`config.mk`:
```
export PLATFORM = ihp-sg13g2
export DESIGN_NAME = throw_charger
export DESIGN_NICKNAME = d
export VERILOG_FILES = /design/src/rtl/throw_pkg.sv /design/src/rtl/throw_charger_tick_div.sv /design/src/rtl/throw_charger.sv
export SDC_FILE = /design/constraint.sdc
export NUM_CORES = 1
export LEC_CHECK = 0
export BUFFER_PORTS_ARGS = -buffer_cell sg13g2_buf_2
export CAP_MARGIN = 20
export CORE_MARGIN = 25
export CORE_UTILIZATION = 40
export CTS_BUF_LIST = sg13g2_buf_4
export DETAILED_ROUTE_END_ITERATION = 8
export SLEW_MARGIN = 10
export SYNTH_ARGS = -nofsm -noshare
export SYNTH_HDL_FRONTEND = slang
export SYNTH_SLANG_ARGS = --single-unit
```
`constraint.sdc`:
```
create_clock -name clk60MHz -period 2.9 [get_ports clk60MHz]
set_clock_uncertainty 0.2 [all_clocks]
set_input_delay 0.29 -clock clk60MHz [delete_from_list [all_inputs] [get_ports clk60MHz]]
set_output_delay 0.29 -clock clk60MHz [all_outputs]
set_load 0.05 [all_outputs]
```
`src/rtl/throw_pkg.sv`:
```
// Shared types and defaults for the throw-power controller.
// Used by the charger top and its tick divider.
package throw_pkg;

  typedef enum logic [1:0] {
    WAIT    = 2'd0,
    CHARGE  = 2'd1,
    HOLD    = 2'd2,
    LOCKOUT = 2'd3
  } throw_state_t;

  localparam int DEFAULT_TICK_CYCLES = 2820000;
  localparam int DEFAULT_PWR_W       = 4;

endpackage

```
`src/rtl/throw_charger_tick_div.sv`:
```
// Power-step tick divider for the throw charger.
// Emits one tick per TICK_CYCLES enabled cycles.
module tick_div
  import throw_pkg::*;
#(
  parameter int TICK_CYCLES = DEFAULT_TICK_CYCLES
) (
  input  logic clk60MHz,
  input  logic rst,
  input  logic en,
  input  logic clr,
  output logic tick
);

  localparam int CW = $clog2(TICK_CYCLES);
  localparam logic [CW-1:0] LAST = CW'(TICK_CYCLES - 1);

  logic [CW-1:0] cnt;

  // tick ignores clr so the FSM can feed clr from its next state
  assign tick = en && (cnt == LAST);

  // count enabled cycles, wrapping at LAST; clr wins over en
  always_ff @(posedge clk60MHz) begin
    if (rst || clr) begin
      cnt <= '0;
    end else if (en) begin
      if (cnt == LAST) cnt <= '0;
      else             cnt <= cnt + 1'b1;
    end
  end

endmodule

```
`src/rtl/throw_charger.sv`:
```
// Throw-power controller: ramps power while left is held,
// latches it on release and flags the throw until end_throw.
module throw_charger
  import throw_pkg::*;
#(
  parameter int PWR_W       = DEFAULT_PWR_W,
  parameter int TICK_CYCLES = DEFAULT_TICK_CYCLES,
  parameter bit PINGPONG    = 1'b0,
  parameter int MIN_POWER   = 1
) (
  input  logic             clk60MHz,
  input  logic             rst,
  input  logic             left,
  input  logic             right,
  input  logic             turn,
  input  logic             current_player,
  input  logic             end_throw,
  output logic [PWR_W-1:0] power,
  output logic             throw_flag,
  output logic             charging
);

  localparam int PW1 = PWR_W + 1;
  localparam logic [PW1-1:0] PMAX = PW1'((1 << PWR_W) - 1);
  localparam logic [PW1-1:0] PMIN = PW1'(MIN_POWER);

  throw_state_t   state, state_nxt;
  logic [PW1-1:0] pwr, pwr_nxt, pwr_step;
  logic           dir_dn, dir_nxt, dir_step;
  logic           flag_nxt, chg_nxt;
  logic           tick, my_turn;

  assign my_turn = (turn == current_player);
  assign power   = pwr[PWR_W-1:0];

  tick_div #(.TICK_CYCLES(TICK_CYCLES)) u_tick (
    .clk60MHz (clk60MHz),
    .rst      (rst),
    .en       (state == CHARGE),
    .clr      (state_nxt != CHARGE),
    .tick     (tick)
  );

  // next power value and direction for one ramp step
  always_comb begin
    pwr_step = pwr;
    dir_step = dir_dn;
    if (!PINGPONG) begin
      if (pwr < PMAX) pwr_step = pwr + PW1'(1);
    end else if (!dir_dn) begin
      pwr_step = pwr + PW1'(1);
      if (pwr_step == PMAX) dir_step = 1'b1;
    end else begin
      pwr_step = pwr - PW1'(1);
      if (pwr_step == '0) dir_step = 1'b0;
    end
  end

  // next-state and registered-output decode
  always_comb begin
    state_nxt = state;
    pwr_nxt   = '0;
    dir_nxt   = 1'b0;
    flag_nxt  = 1'b0;
    chg_nxt   = 1'b0;
    unique case (state)
      WAIT: begin
        pwr_nxt  = '0;
        dir_nxt  = 1'b0;
        flag_nxt = 1'b0;
        if (left && my_turn && !right) begin
          state_nxt = CHARGE;
          chg_nxt   = 1'b1;
        end else begin
          state_nxt = WAIT;
          chg_nxt   = 1'b0;
        end
      end
      CHARGE: begin
        if (right || !my_turn) begin
          state_nxt = LOCKOUT;
          pwr_nxt   = '0;
          dir_nxt   = 1'b0;
          flag_nxt  = 1'b0;
          chg_nxt   = 1'b0;
        end else if (!left) begin
          dir_nxt = 1'b0;
          chg_nxt = 1'b0;
          if (pwr >= PMIN) begin
            state_nxt = HOLD;
            pwr_nxt   = pwr;
            flag_nxt  = 1'b1;
          end else begin
            state_nxt = WAIT;
            pwr_nxt   = '0;
            flag_nxt  = 1'b0;
          end
        end else begin
          state_nxt = CHARGE;
          pwr_nxt   = tick ? pwr_step : pwr;
          dir_nxt   = tick ? dir_step : dir_dn;
          flag_nxt  = 1'b0;
          chg_nxt   = 1'b1;
        end
      end
      HOLD: begin
        dir_nxt = 1'b0;
        chg_nxt = 1'b0;
        if (end_throw) begin
          state_nxt = LOCKOUT;
          pwr_nxt   = '0;
          flag_nxt  = 1'b0;
        end else begin
          state_nxt = HOLD;
          pwr_nxt   = pwr;
          flag_nxt  = 1'b1;
        end
      end
      LOCKOUT: begin
        pwr_nxt   = '0;
        dir_nxt   = 1'b0;
        flag_nxt  = 1'b0;
        chg_nxt   = 1'b0;
        state_nxt = (!left && !right) ? WAIT : LOCKOUT;
      end
      default: begin
        state_nxt = WAIT;
        pwr_nxt   = '0;
        dir_nxt   = 1'b0;
        flag_nxt  = 1'b0;
        chg_nxt   = 1'b0;
      end
    endcase
  end

  // state and output registers
  always_ff @(posedge clk60MHz) begin
    if (rst) begin
      state      <= WAIT;
      pwr        <= '0;
      dir_dn     <= 1'b0;
      throw_flag <= 1'b0;
      charging   <= 1'b0;
    end else begin
      state      <= state_nxt;
      pwr        <= pwr_nxt;
      dir_dn     <= dir_nxt;
      throw_flag <= flag_nxt;
      charging   <= chg_nxt;
    end
  end

endmodule

```
# Word-level counts from Yosys, hierarchy flattened

Index checks and enable logic that the tools add are counted.

Input port bits: 7
Output and inout bits: 6
Register bits: 31

Equal/unequal tests: 10
Multiplexer cells: 24
Add/subtract/negate cells: 2
Magnitude comparators: 2
Reductions and logical operators: 13

Operators by type and width:

| kind                                                               | count |
|---|---|
| two-way mux 5 bit                                                  | 6 |
| adder 22 x 1 -> 22 bit (second input constant)                     | 1 |
| == test 22 bit (second input constant)                             | 1 |
| two-way mux 22 bit                                                 | 1 |
| one-hot mux 5 bit (3 select lines)                                 | 1 |
| != test 4 bit (second input constant)                              | 3 |
| two-way mux 1 bit                                                  | 9 |
| two-way mux 2 bit                                                  | 4 |
| one-hot mux 2 bit (4 select lines)                                 | 1 |
| one-hot mux 1 bit (3 select lines)                                 | 2 |
| adder 5 x 1 -> 5 bit (second input constant)                       | 1 |
| greater-or-equal comparator 5 x 1 -> 1 bit (second input constant) | 1 |
| less-than comparator 5 x 4 -> 1 bit (second input constant)        | 1 |
| == test 2 bit (second input constant)                              | 2 |
| logical AND 1 bit                                                  | 4 |
| AND reduction 4 bit                                                | 1 |
| OR reduction 2 bit                                                 | 2 |
| logical NOT 1 bit                                                  | 3 |
| == test 2 x 1 -> 1 bit (second input constant)                     | 1 |
| logical NOT 2 bit                                                  | 1 |
| logical OR 1 bit                                                   | 2 |
| != test 2 x 1 -> 1 bit (second input constant)                     | 1 |
| != test 2 bit (second input constant)                              | 1 |
| == test 1 bit                                                      | 1 |

# Longest topological paths before layout

Gate-level depths: netlist of run 1.

Depth in word-level cells: 7
Mapped depth: 6

# Modules after synthesis

From an unflattened synthesis of run 1, not the netlist that was laid out.

Cell total of the unflattened synthesis: 207
Area, all modules: 3218.7 µm²

By module, submodules not included:

| module        | times used | area each (µm²) | cells each |
|---|---|---|---|
| tick_div      | 1          | 2202.7          | 135 |
| throw_charger | 1          | 1016.0          | 72 |

# Worst setup path before layout of run 1

Ideal clock, no wire load.

Kind: register -> register
Start: register u_tick.cnt[3]
End: register u_tick.cnt[21]
Arrival: 1.118 ns
Data required time: 2.578 ns
Stages on the path, launching flop included: 7
Slack: 1.459 ns
Period minus slack after synthesis: 1.441 ns
Cells stage by stage: dfrbpq_1 nand4_1 nor4_2 and4_2 nand4_1 xor2_1 nor2_2

Word-level cells in the longest chain between the ends: 2

RTL lines:

| what                                                     | RTL line                                                   | RTL |
|---|---|---|
| from (decl)                                              | throw_charger_tick_div.sv:18                               | `logic [CW-1:0] cnt;` |
| from (signal assigned)                                   | throw_charger_tick_div.sv:29                               | `else cnt <= cnt + 1'b1;` |
| adder 22 x 1 -> 22 bit or == test 22 bit (tied branches) | throw_charger_tick_div.sv:29, throw_charger_tick_div.sv:28 |  |
| two-way mux 22 bit *                                     | throw_charger_tick_div.sv:28                               | `if (cnt == LAST) cnt <= '0;` |

Every way passes the cells marked *; elsewhere a longest branch is shown, timed or not.
A chain may end at the register's enable or synchronous reset.

# Worst setup path after layout of run 1

Same ends and word-level chain as after synthesis.

==> impl_metrics.py, run 1 <==
metrics = {
    "status": {
        "run_status": "finished clean",
    },
    "route": {
        "wl_metal3_um": 1855,
        "drt_first_pass_iters": 4,
        "wl_um": 4256,
        "post_drt_via_cell_ratio": 5.476,
        "wl_metal2_um": 2350,
        "vias": 1254,
        "drcViolationCount": 0,
        "wl_metal4_um": 50,
        "ant_nets": 0,
        "wl_per_cell_um": 18.59,
        "first_iter_violations": 67,
    },
    "die": {
        "row_count": 22,
        "fp.dieW_um": 136.5,
        "start_util_pct": 41.87,
        "tap-cell-count": 0,
        "io_pins": 13,
        "die_y_um": 136.5,
        "fp.dieArea_sq_mm": 0.01863,
        "core_area_sq_mm": 0.007145,
    },
    "timing": {
        "fin_crit_ps": 1638,
        "tightest_slew_ps": 288.9,
        "rsz0062_at_grt": "false",
        "drv_fanout": 0,
        "setup_viol": 0,
        "slew_violations": 0,
        "final_hold_viol_count": 0,
        "max_freq_mhz": 610.4,
        "setup_tns_ps": 0,
        "finalCritPeriodShare_pct": 56.49,
        "relSlewSlack_pct": 88.48,
    },
    "cts": {
        "cts_tree": "done",
        "clk_latency_ps": 220,
        "cts-resized-gates": 0,
        "cts_setup_buffers": 0,
        "h-tree-depth": 3,
        "clockRootBuffer": "buf_4",
        "cts_buffer_depth": 2,
        "cts.sinks": 31,
        "cts_hold_buf": 0,
        "cts_buffers": 9,
        "clk_pin_slew_ps": 40,
    },
    "flow_run": {
        "drv_cap": 0,
    },
    "setup_path": {
        "cp-startpoint": "u_tick.cnt[3]$_SDFFE_PP0P_",
        "ff2ff_setup_slack_ps": 1260,
        "required_ps": 2800,
        "r2r-start": "u_tick.cnt[3]$_SDFFE_PP0P_",
        "endpoint_kind": "flop",
        "start_kind": "flop",
        "cp.arrival_ps": 1540,
        "path_class": "flop to flop",
        "cp_max_fo": 5,
    },
    "cells_and_area": {
        "layout.nets": 237,
        "area_growth_syn_to_layout_pct": 14.74,
        "antenna_cells": 0,
        "drive_gt1_share_pct": 11.35,
        "fin_area_sq_mm": 0.003433,
        "utilization_pct": 48.04,
    },
    "grt": {
        "overflow": 0,
        "grt_pass1_vias": 1300,
        "antenna_found_initial": 0,
        "grt_pass1_wl_um": 7077,
        "grt_max_degree": 9,
        "grt_use_total_pct": 3.543,
    },
    "power": {
        "powerDensity_mw_per_mm2": 241.8,
        "peakVddDrop_v": 0.001060,
        "power.leakage_uw": 0.2390,
        "power_uw": 830.2,
    },
    "logic_synthesis": {
        "ys_warn_count": 1,
        "syn_area_per_cell_sq_um": 16.62,
        "synth_cells": 180,
        "yosysSeqAreaShare_pct": 50.76,
        "synth-seq-cells": 31,
        "syn_area_sq_mm": 0.002992,
        "yosysUniqueCellTypes": 28,
    },
    "placed_design": {
        "port_buffers": 12,
        "hpwlAfterDp_um": 3266,
        "gp_congestion": 0.4508,
        "postPlaceCellArea_sq_mm": 0.003297,
    },
    "worst_hold_path": {
        "min_from": "rst",
        "hold_class": "primary input to flop",
    },
}
-- synth_stat cells, drive strengths merged --
master	count	share of area [%]
a21o	2	0.85
a21oi	11	3.3
a221oi	1	0.49
and2	10	3.0
and3	2	0.85
and4	5	2.5
buf	5	1.2
dfrbpq	31	51
inv	9	1.6
nand2	9	2.2
nand2b	6	1.8
nand3	12	3.6
nand3b	3	1.3
nand4	5	1.8
nor2	25	6.2
nor2b	6	1.9
nor3	8	2.4
nor4	3	1.8
o21ai	3	0.91
or3	1	0.42
or4	1	0.49
tiehi	1	0.24
xnor2	8	3.9
xor2	13	6.3
-- area by class of cell --
cell class | instances | area (sq um)
clock buffer | 9 | 130.6
clock inverter | 1 | 5.443
fill | 440 | 3712
inverter | 9 | 48.99
multi-input combinational | 134 | 1381
sequential | 31 | 1519
tie | 31 | 225.0
timing repair buffer | 14 | 123.4
-- logic make-up after synthesis --
group	synth area share (%)
other	0.2426
xor gates and xnor gates	10.19
buffers and inverters	2.850
DFF	50.76
and+or+nand+nor	30.38
AOI/OAI and AO/OA	5.579
-- metal layers --
metal   share of wire, %  vias up  global-route usage, %
Metal1                 -      700                      -
Metal2                55      547                  9.107
Metal3                44        7                  5.481
Metal4               1.2        0                      0
Metal5                 0        -                      0
-- worst paths after layout --
path,cells after the start,end
setup / recovery,6,u_tick.cnt[21]$_SDFFE_PP0P_
hold / removal,2,throw_flag$_SDFF_PP0_
setup reg to reg,6,u_tick.cnt[21]$_SDFFE_PP0P_
hold reg to reg,1,pwr[4]$_SDFFE_PP0P_
-- where the power goes --
part | switching [uW] | internal, uW | total [uW]
logic | 19.2 | 12.1 | 31.3
registers | 3.37 | 583 | 586
clock network | 98.1 | 114 | 212
-- sequential cells by signal, indices dropped and copies added, names as in the netlist --
signal / count
throw_flag: 1
u_tick.cnt: 22
pwr: 5
state: 2
charging: 1
-- critical path: stages (launching register included) --
cell and delay [ps]:
dfrbpq_1 220, nand4_1 180, nor4_2 290, and4_2 300, nand4_1 150, xor2_1 130
nor2_2 50
-- through the flow --
stage | cells | setup WS, ps | hold WS, ps
floorplan | 210 | 1459 | 63.14
global placement | 219 | 1271 | 93.21
detailed placement | 219 | 1220 | 88.37
CTS | 229 | 1268 | 38.46
global route | 229 | 1148 | 31.94
finish | 229 | 1262 | 50.91
-- cell usage in the layout, fill, tap and decap left out, types with 2 or more instances in the layout --
cell      instances
a21o_1            2
and3_1            2
nand4_1           5
and4_1            4
buf_1             2
xnor2_1           8
dfrbpq_1         31
and2_1           10
o21ai_1           3
nand2b_1          6
nand3_1          12
nor3_1            8
buf_2            12
nor2_1           24
nand2_1           9
nor2b_1           5
inv_1            10
buf_4             9
nor4_2            2
nand3b_1          3
tiehi            31
a21oi_1          11
xor2_1           13
(Power assumes the default switching activity.)
==> inputs of run 2 (changes only) <==
ABC_AREA = 1   (was not set)
clock period = 1.65 ns   (was 2.9 ns; I/O delays follow)
==> run 2 against run 1 <==
Core utilization rose by 0.77 points. Wire length grew 13%. Combinational power grew 110%. Cell count up 16%. Synthesized cell count increased by 18%. Register-to-register slack worse by 1000 ps. Power grew 78%. Synthesized area up 0.85%. Highest routed layer unchanged. Global-route usage increased by 0.29 points. Clock power up 80%.
==> impl_metrics.py, run 2 <==
metrics = {
    "status": {
        "run_status": "finished clean",
    },
    "placed_design": {
        "port_buffers": 12,
        "gp_congestion": 0.4425,
        "hpwlAfterDp_um": 3774,
    },
    "route": {
        "ant_nets": 0,
        "first_iter_violations": 106,
        "wl_um": 4822,
        "post_drt_via_cell_ratio": 5.184,
        "drt_first_pass_iters": 4,
        "vias": 1379,
        "wl_per_cell_um": 18.13,
        "drcViolationCount": 0,
    },
    "cells_and_area": {
        "antenna_cells": 0,
        "mostFrequentLayoutCells": "40 x nor2_1, 31 x dfrbpq_1, 31 x tiehi",
        "utilization_pct": 48.81,
        "largest_reg_flops": 22,
        "largest_register": "u_tick.cnt",
        "area_growth_syn_to_layout_pct": 16.24,
        "layout_commonest_cell": "nor2_1",
        "reg_top3": "u_tick.cnt (22), pwr (5), state (2)",
        "drive_gt1_share_pct": 12.41,
        "layout.nets": 274,
    },
    "timing": {
        "final_hold_viol_count": 0,
        "relSlewSlack_pct": 91.67,
        "drv_fanout": 0,
        "finalCritPeriodShare_pct": 88.83,
        "setup_tns_ps": 0,
        "max_freq_mhz": 682.3,
        "tightest_slew_ps": 209.0,
        "rsz0062_at_grt": "false",
        "fin_crit_ps": 1466,
        "setup_viol": 0,
        "slew_violations": 0,
    },
    "cts": {
        "cts_buffer_depth": 2,
        "cts_tree": "done",
        "cts-resized-gates": 0,
        "cts_hold_buf": 3,
        "clk_pin_slew_ps": 40,
        "clockRootBuffer": "buf_4",
        "clk_latency_ps": 220,
        "cts_buffers": 9,
        "h-tree-depth": 3,
        "cts.sinks": 31,
        "cts_setup_buffers": 0,
    },
    "grt": {
        "grt_max_degree": 9,
        "grt_pass1_vias": 1450,
        "grt_pass1_wl_um": 8107,
        "overflow": 0,
        "antenna_found_initial": 0,
        "grt_use_total_pct": 3.835,
    },
    "flow_run": {
        "drv_cap": 0,
    },
    "setup_path": {
        "path_cells": "dlygate4sd3_1 -> buf_2 -> nand3_1 -> nor2_2 -> inv_1 -> buf_1 -> nor3_1",
        "path_class": "primary input to flop",
        "cpMaxStageDelayCell": "dlygate4sd3_1",
        "required_ps": 1530,
        "max_stage_delay_ps": 350,
        "cp_max_fo": 6,
        "start_kind": "primary input",
        "cp.arrival_ps": 1350,
        "endpoint_kind": "flop",
    },
    "die": {
        "row_count": 22,
        "core_area_sq_mm": 0.007185,
        "fp.dieArea_sq_mm": 0.01873,
        "io_pins": 13,
        "fp.dieW_um": 136.9,
        "start_util_pct": 41.99,
        "die_y_um": 136.9,
        "tap-cell-count": 0,
    },
    "logic_synthesis": {
        "yosys.area.top_type": "dfrbpq_1",
        "synth_cells": 213,
        "yosysMostFrequentCell": "nor2_1",
        "synth_ff_type": "dfrbpq_1",
        "syn_area_per_cell_sq_um": 14.17,
        "yosysUniqueCellTypes": 26,
        "synthTopCellsByArea": "dfrbpq_1 50%, nor2_1 9.6%, nand2_1 7.0%",
        "yosysSeqAreaShare_pct": 50.33,
        "synthTopCellsByCount": "40 x nor2_1, 31 x dfrbpq_1, 29 x nand2_1, 27 x inv_1, 17 x nor3_1",
        "synth-seq-cells": 31,
        "syn_area_sq_mm": 0.003017,
        "ys_warn_count": 1,
        "synth_top_area_share_pct": 50.33,
    },
    "power": {
        "powerDensity_mw_per_mm2": 420.2,
        "peakVddDrop_v": 0.005511,
        "power.leakage_uw": 0.2326,
    },
    "worst_hold_path": {
        "hold_class": "primary input to flop",
    },
}
-- run 2: stage by stage --
stage                     hold WS, ps  cell area (sq um)  setup slack [ps]  total power [uW]  std cells
final                           70.78               3507             184.4              1474        266
after CTS                       65.23               3507             206.3              1490        266
after global placement          84.62               3322             154.5              1097        253
after floorplan                 17.72               3235             375.9              1081        243
after detailed placement        89.83               3322             140.0              1099        253
after global routing            83.16               3507             27.81              1526        266
-- run 2: cell type report --
cell class,instances,area (sq um)
Clock inverter,1,5.443
Sequential cell,31,1519
Clock buffer,9,130.6
Fill cell,465,3678
Inverter,30,176.0
Tie cell,31,225.0
Multi-Input combinational cell,146,1272
Timing Repair Buffer,18,179.6
-- run 2: path summary, 6_finish.rpt --
path / start / to / slack [ps] / cells after the start
worst min register to register: pwr[4]$_SDFFE_PP0P_ / pwr[4]$_SDFFE_PP0P_ / 100 / 1
worst max-delay path: left / u_tick.cnt[14]$_SDFFE_PP0P_ / 180 / 7
worst max register to register: u_tick.cnt[8]$_SDFFE_PP0P_ / pwr[0]$_SDFFE_PP0P_ / 230 / 8
worst min-delay path: right / pwr[2]$_SDFFE_PP0P_ / 70 / 6
-- run 2: power breakdown --
group / switching, uW / total (uW) / internal, uW
Clock: 180 / 381 / 201
Combinational: 42.4 / 64.4 / 22.0
Sequential: 3.63 / 1030 / 1020
Total: 226 / 1470 / 1250
-- run 2: metal layers --
layer	GRT usage, %	vias to the layer above	routed length, um
Metal5	0	-	0
Metal4	0	0	43
Metal3	6.288	7	2132
Metal2	9.388	592	2646
Metal1	-	780	-
-- run 2: cells by family after synthesis --
logic type | Yosys count | share of synthesized area (%)
AND/OR/NAND/NOR | 123 | 34.52
buffers and inverters | 35 | 7.276
flip-flops | 31 | 50.33
AO/OA/AOI/OAI | 20 | 6.194
XOR/XNOR | 3 | 1.443
other | 1 | 0.2405
-- run 2: critical path, delay by kind of cell --
kind,cells,cell delay (ps)
simple gates,3,440
buf+inv,4,750
==> inputs of run 3 (changes only) <==
GPL_ROUTABILITY_DRIVEN = 0   (was not set)
PLACE_DENSITY = 0.59   (was not set)
==> run 3 against run 2 <==
Setup slack better by 16 ps. Power hardly changed. Critical endpoint is now u_tick.cnt[10]$_SDFFE_PP0P_. Wire length is 4.0% lower. Core utilization is 0.13 points lower. Cell count stayed put.
==> impl_metrics.py, run 3 (synthesized netlist as in run 2, its figures left out) <==
metrics = {
    "cells_and_area": {
        "drive_gt1_share_pct": 12.41,
        "nFillCells": 451,
        "fin_area_sq_mm": 0.003498,
        "layout_commonest_cell": "nor2_1",
        "area_growth_syn_to_layout_pct": 15.93,
        "antenna_cells": 0,
        "reg_top3": "u_tick.cnt (22), pwr (5), state (2)",
        "layout.nets": 274,
        "regArea_sq_mm": 0.001519,
        "multi_input_area_sq_mm": 0.001272,
        "mostFrequentLayoutCells": "40 x nor2_1, 31 x dfrbpq_1, 31 x tiehi",
        "largest_register": "u_tick.cnt",
        "largest_reg_flops": 22,
    },
    "timing": {
        "setup_viol": 0,
        "drv_fanout": 0,
        "finalCritPeriodShare_pct": 87.87,
        "final_hold_viol_count": 0,
        "rsz0062_at_grt": "false",
        "slew_violations": 0,
        "setup_tns_ps": 0,
        "tightest_slew_ps": 228.2,
        "fin_crit_ps": 1450,
        "whs_ps": 46.55,
        "relSlewSlack_pct": 90.90,
        "max_freq_mhz": 689.7,
    },
    "cts": {
        "clockRootBuffer": "buf_4",
        "cts.sinks": 31,
        "cts_buffer_depth": 2,
        "clk_pin_slew_ps": 40,
        "cts_buffers": 9,
        "clk_latency_ps": 220,
        "cts-resized-gates": 0,
        "cts_hold_buf": 2,
        "h-tree-depth": 3,
        "cts_tree": "done",
        "cts_setup_buffers": 0,
    },
    "setup_path": {
        "cpMaxStageDelayCell": "dfrbpq_1",
        "cp_max_fo": 5,
        "endpoint_kind": "flop",
        "max_stage_delay_ps": 210,
        "path_cells": "inv_4 -> nor2_2 -> inv_4 -> nor2b_2 -> nand3b_1 -> buf_1 -> inv_1 -> and3_1 -> nor2_1 -> nor3_1",
        "ff2ff_setup_slack_ps": 200,
        "cp.arrival_ps": 1350,
        "path_class": "flop to flop",
        "start_kind": "flop",
        "required_ps": 1550,
        "cp_common_cell": "inv_4",
    },
    "route": {
        "first_iter_violations": 74,
        "ant_nets": 0,
        "wl_per_cell_um": 17.41,
        "drt_first_pass_iters": 4,
        "post_drt_via_cell_ratio": 5.154,
        "wl_um": 4631,
        "drcViolationCount": 0,
        "vias": 1371,
    },
    "placed_design": {
        "postPlaceCellArea_sq_mm": 0.003329,
        "hpwlAfterDp_um": 3578,
        "port_buffers": 12,
    },
    "die": {
        "fp.dieArea_sq_mm": 0.01873,
        "start_util_pct": 41.99,
        "io_pins": 13,
        "core_area_sq_mm": 0.007185,
        "tap-cell-count": 0,
        "fp.dieW_um": 136.9,
        "die_y_um": 136.9,
        "row_count": 22,
    },
    "power": {
        "power.share.clock_pct": 26.0,
        "pwr-share-comb_pct": 4.2,
        "net-switching-power_uw": 225.7,
        "power.leakage_uw": 0.2351,
        "powerDensity_mw_per_mm2": 420.9,
        "switching_share_pct": 15.33,
        "peakVddDrop_v": 0.001913,
        "seqPwrFrac_pct": 69.8,
        "p_int_uw": 1247,
    },
    "grt": {
        "grt_use_total_pct": 3.690,
        "overflow": 0,
        "grt_max_degree": 9,
        "antenna_found_initial": 0,
        "grt_pass1_vias": 1430,
        "grt_pass1_wl_um": 7668,
    },
    "flow_run": {
        "drv_cap": 0,
    },
    "status": {
        "run_status": "finished clean",
    },
    "worst_hold_path": {
        "hold_class": "primary input to flop",
    },
}
[run 3: through the flow]
| step | utilization, % | instances | total power, uW | setup slack [ps] |
|---|---|---|---|---|
| floorplan | - | 243 | 1081 | 375.9 |
| global placement | 46.34 | 254 | 1098 | 227.5 |
| global route | 48.69 | 266 | 1527 | 57.39 |
| CTS | 48.69 | 266 | 1482 | 209.7 |
| finish | 48.69 | 266 | 1472 | 200.2 |
| detailed placement | 46.34 | 254 | 1098 | 226.6 |
[run 3: power by group through the flow]
stage / combinational, uW / sequential, uW / clock, uW
after detailed placement: 58.0 / 1040 / 0
after global routing: 69.8 / 1030 / 430
after floorplan: 39.3 / 1040 / 0
final: 61.8 / 1030 / 382
after CTS: 61.6 / 1030 / 393
after global placement: 58.1 / 1040 / 0
[run 3: routing by layer]
layer / vias up / track usage [%] / wire length [um]
Metal1: 780 / - / -
Metal2: 575 / 7.492 / 2160
Metal3: 16 / 7.079 / 2384
Metal4: 0 / 0.2134 / 86
Metal5: - / 0 / 0
[run 3: path summary, 6_finish.rpt]
path | from | to | depth (start not counted)
max | state[0]$_SDFF_PP0_ | u_tick.cnt[10]$_SDFFE_PP0P_ | 10
min reg2reg | pwr[4]$_SDFFE_PP0P_ | pwr[4]$_SDFFE_PP0P_ | 1
min | end_throw | state[0]$_SDFF_PP0_ | 5
max reg2reg | state[0]$_SDFF_PP0_ | u_tick.cnt[10]$_SDFFE_PP0P_ | 10
[run 3: area by class of cell]
class / instances / share of cell area, %
repair buffers: 18 / 4.876
clock inverters: 1 / 0.1556
multi-input cells: 146 / 36.36
tie cells: 31 / 6.432
flip-flops and latches: 31 / 43.41
clock buffers: 9 / 3.734
inverters: 30 / 5.031
[run 3: critical path: cells and delay by family, from the launching register on]
| family | cells | cell delay [ps] |
|---|---|---|
| buffers and inverters | 4 | 330 |
| DFF | 1 | 210 |
| and+or+nand+nor | 6 | 580 |
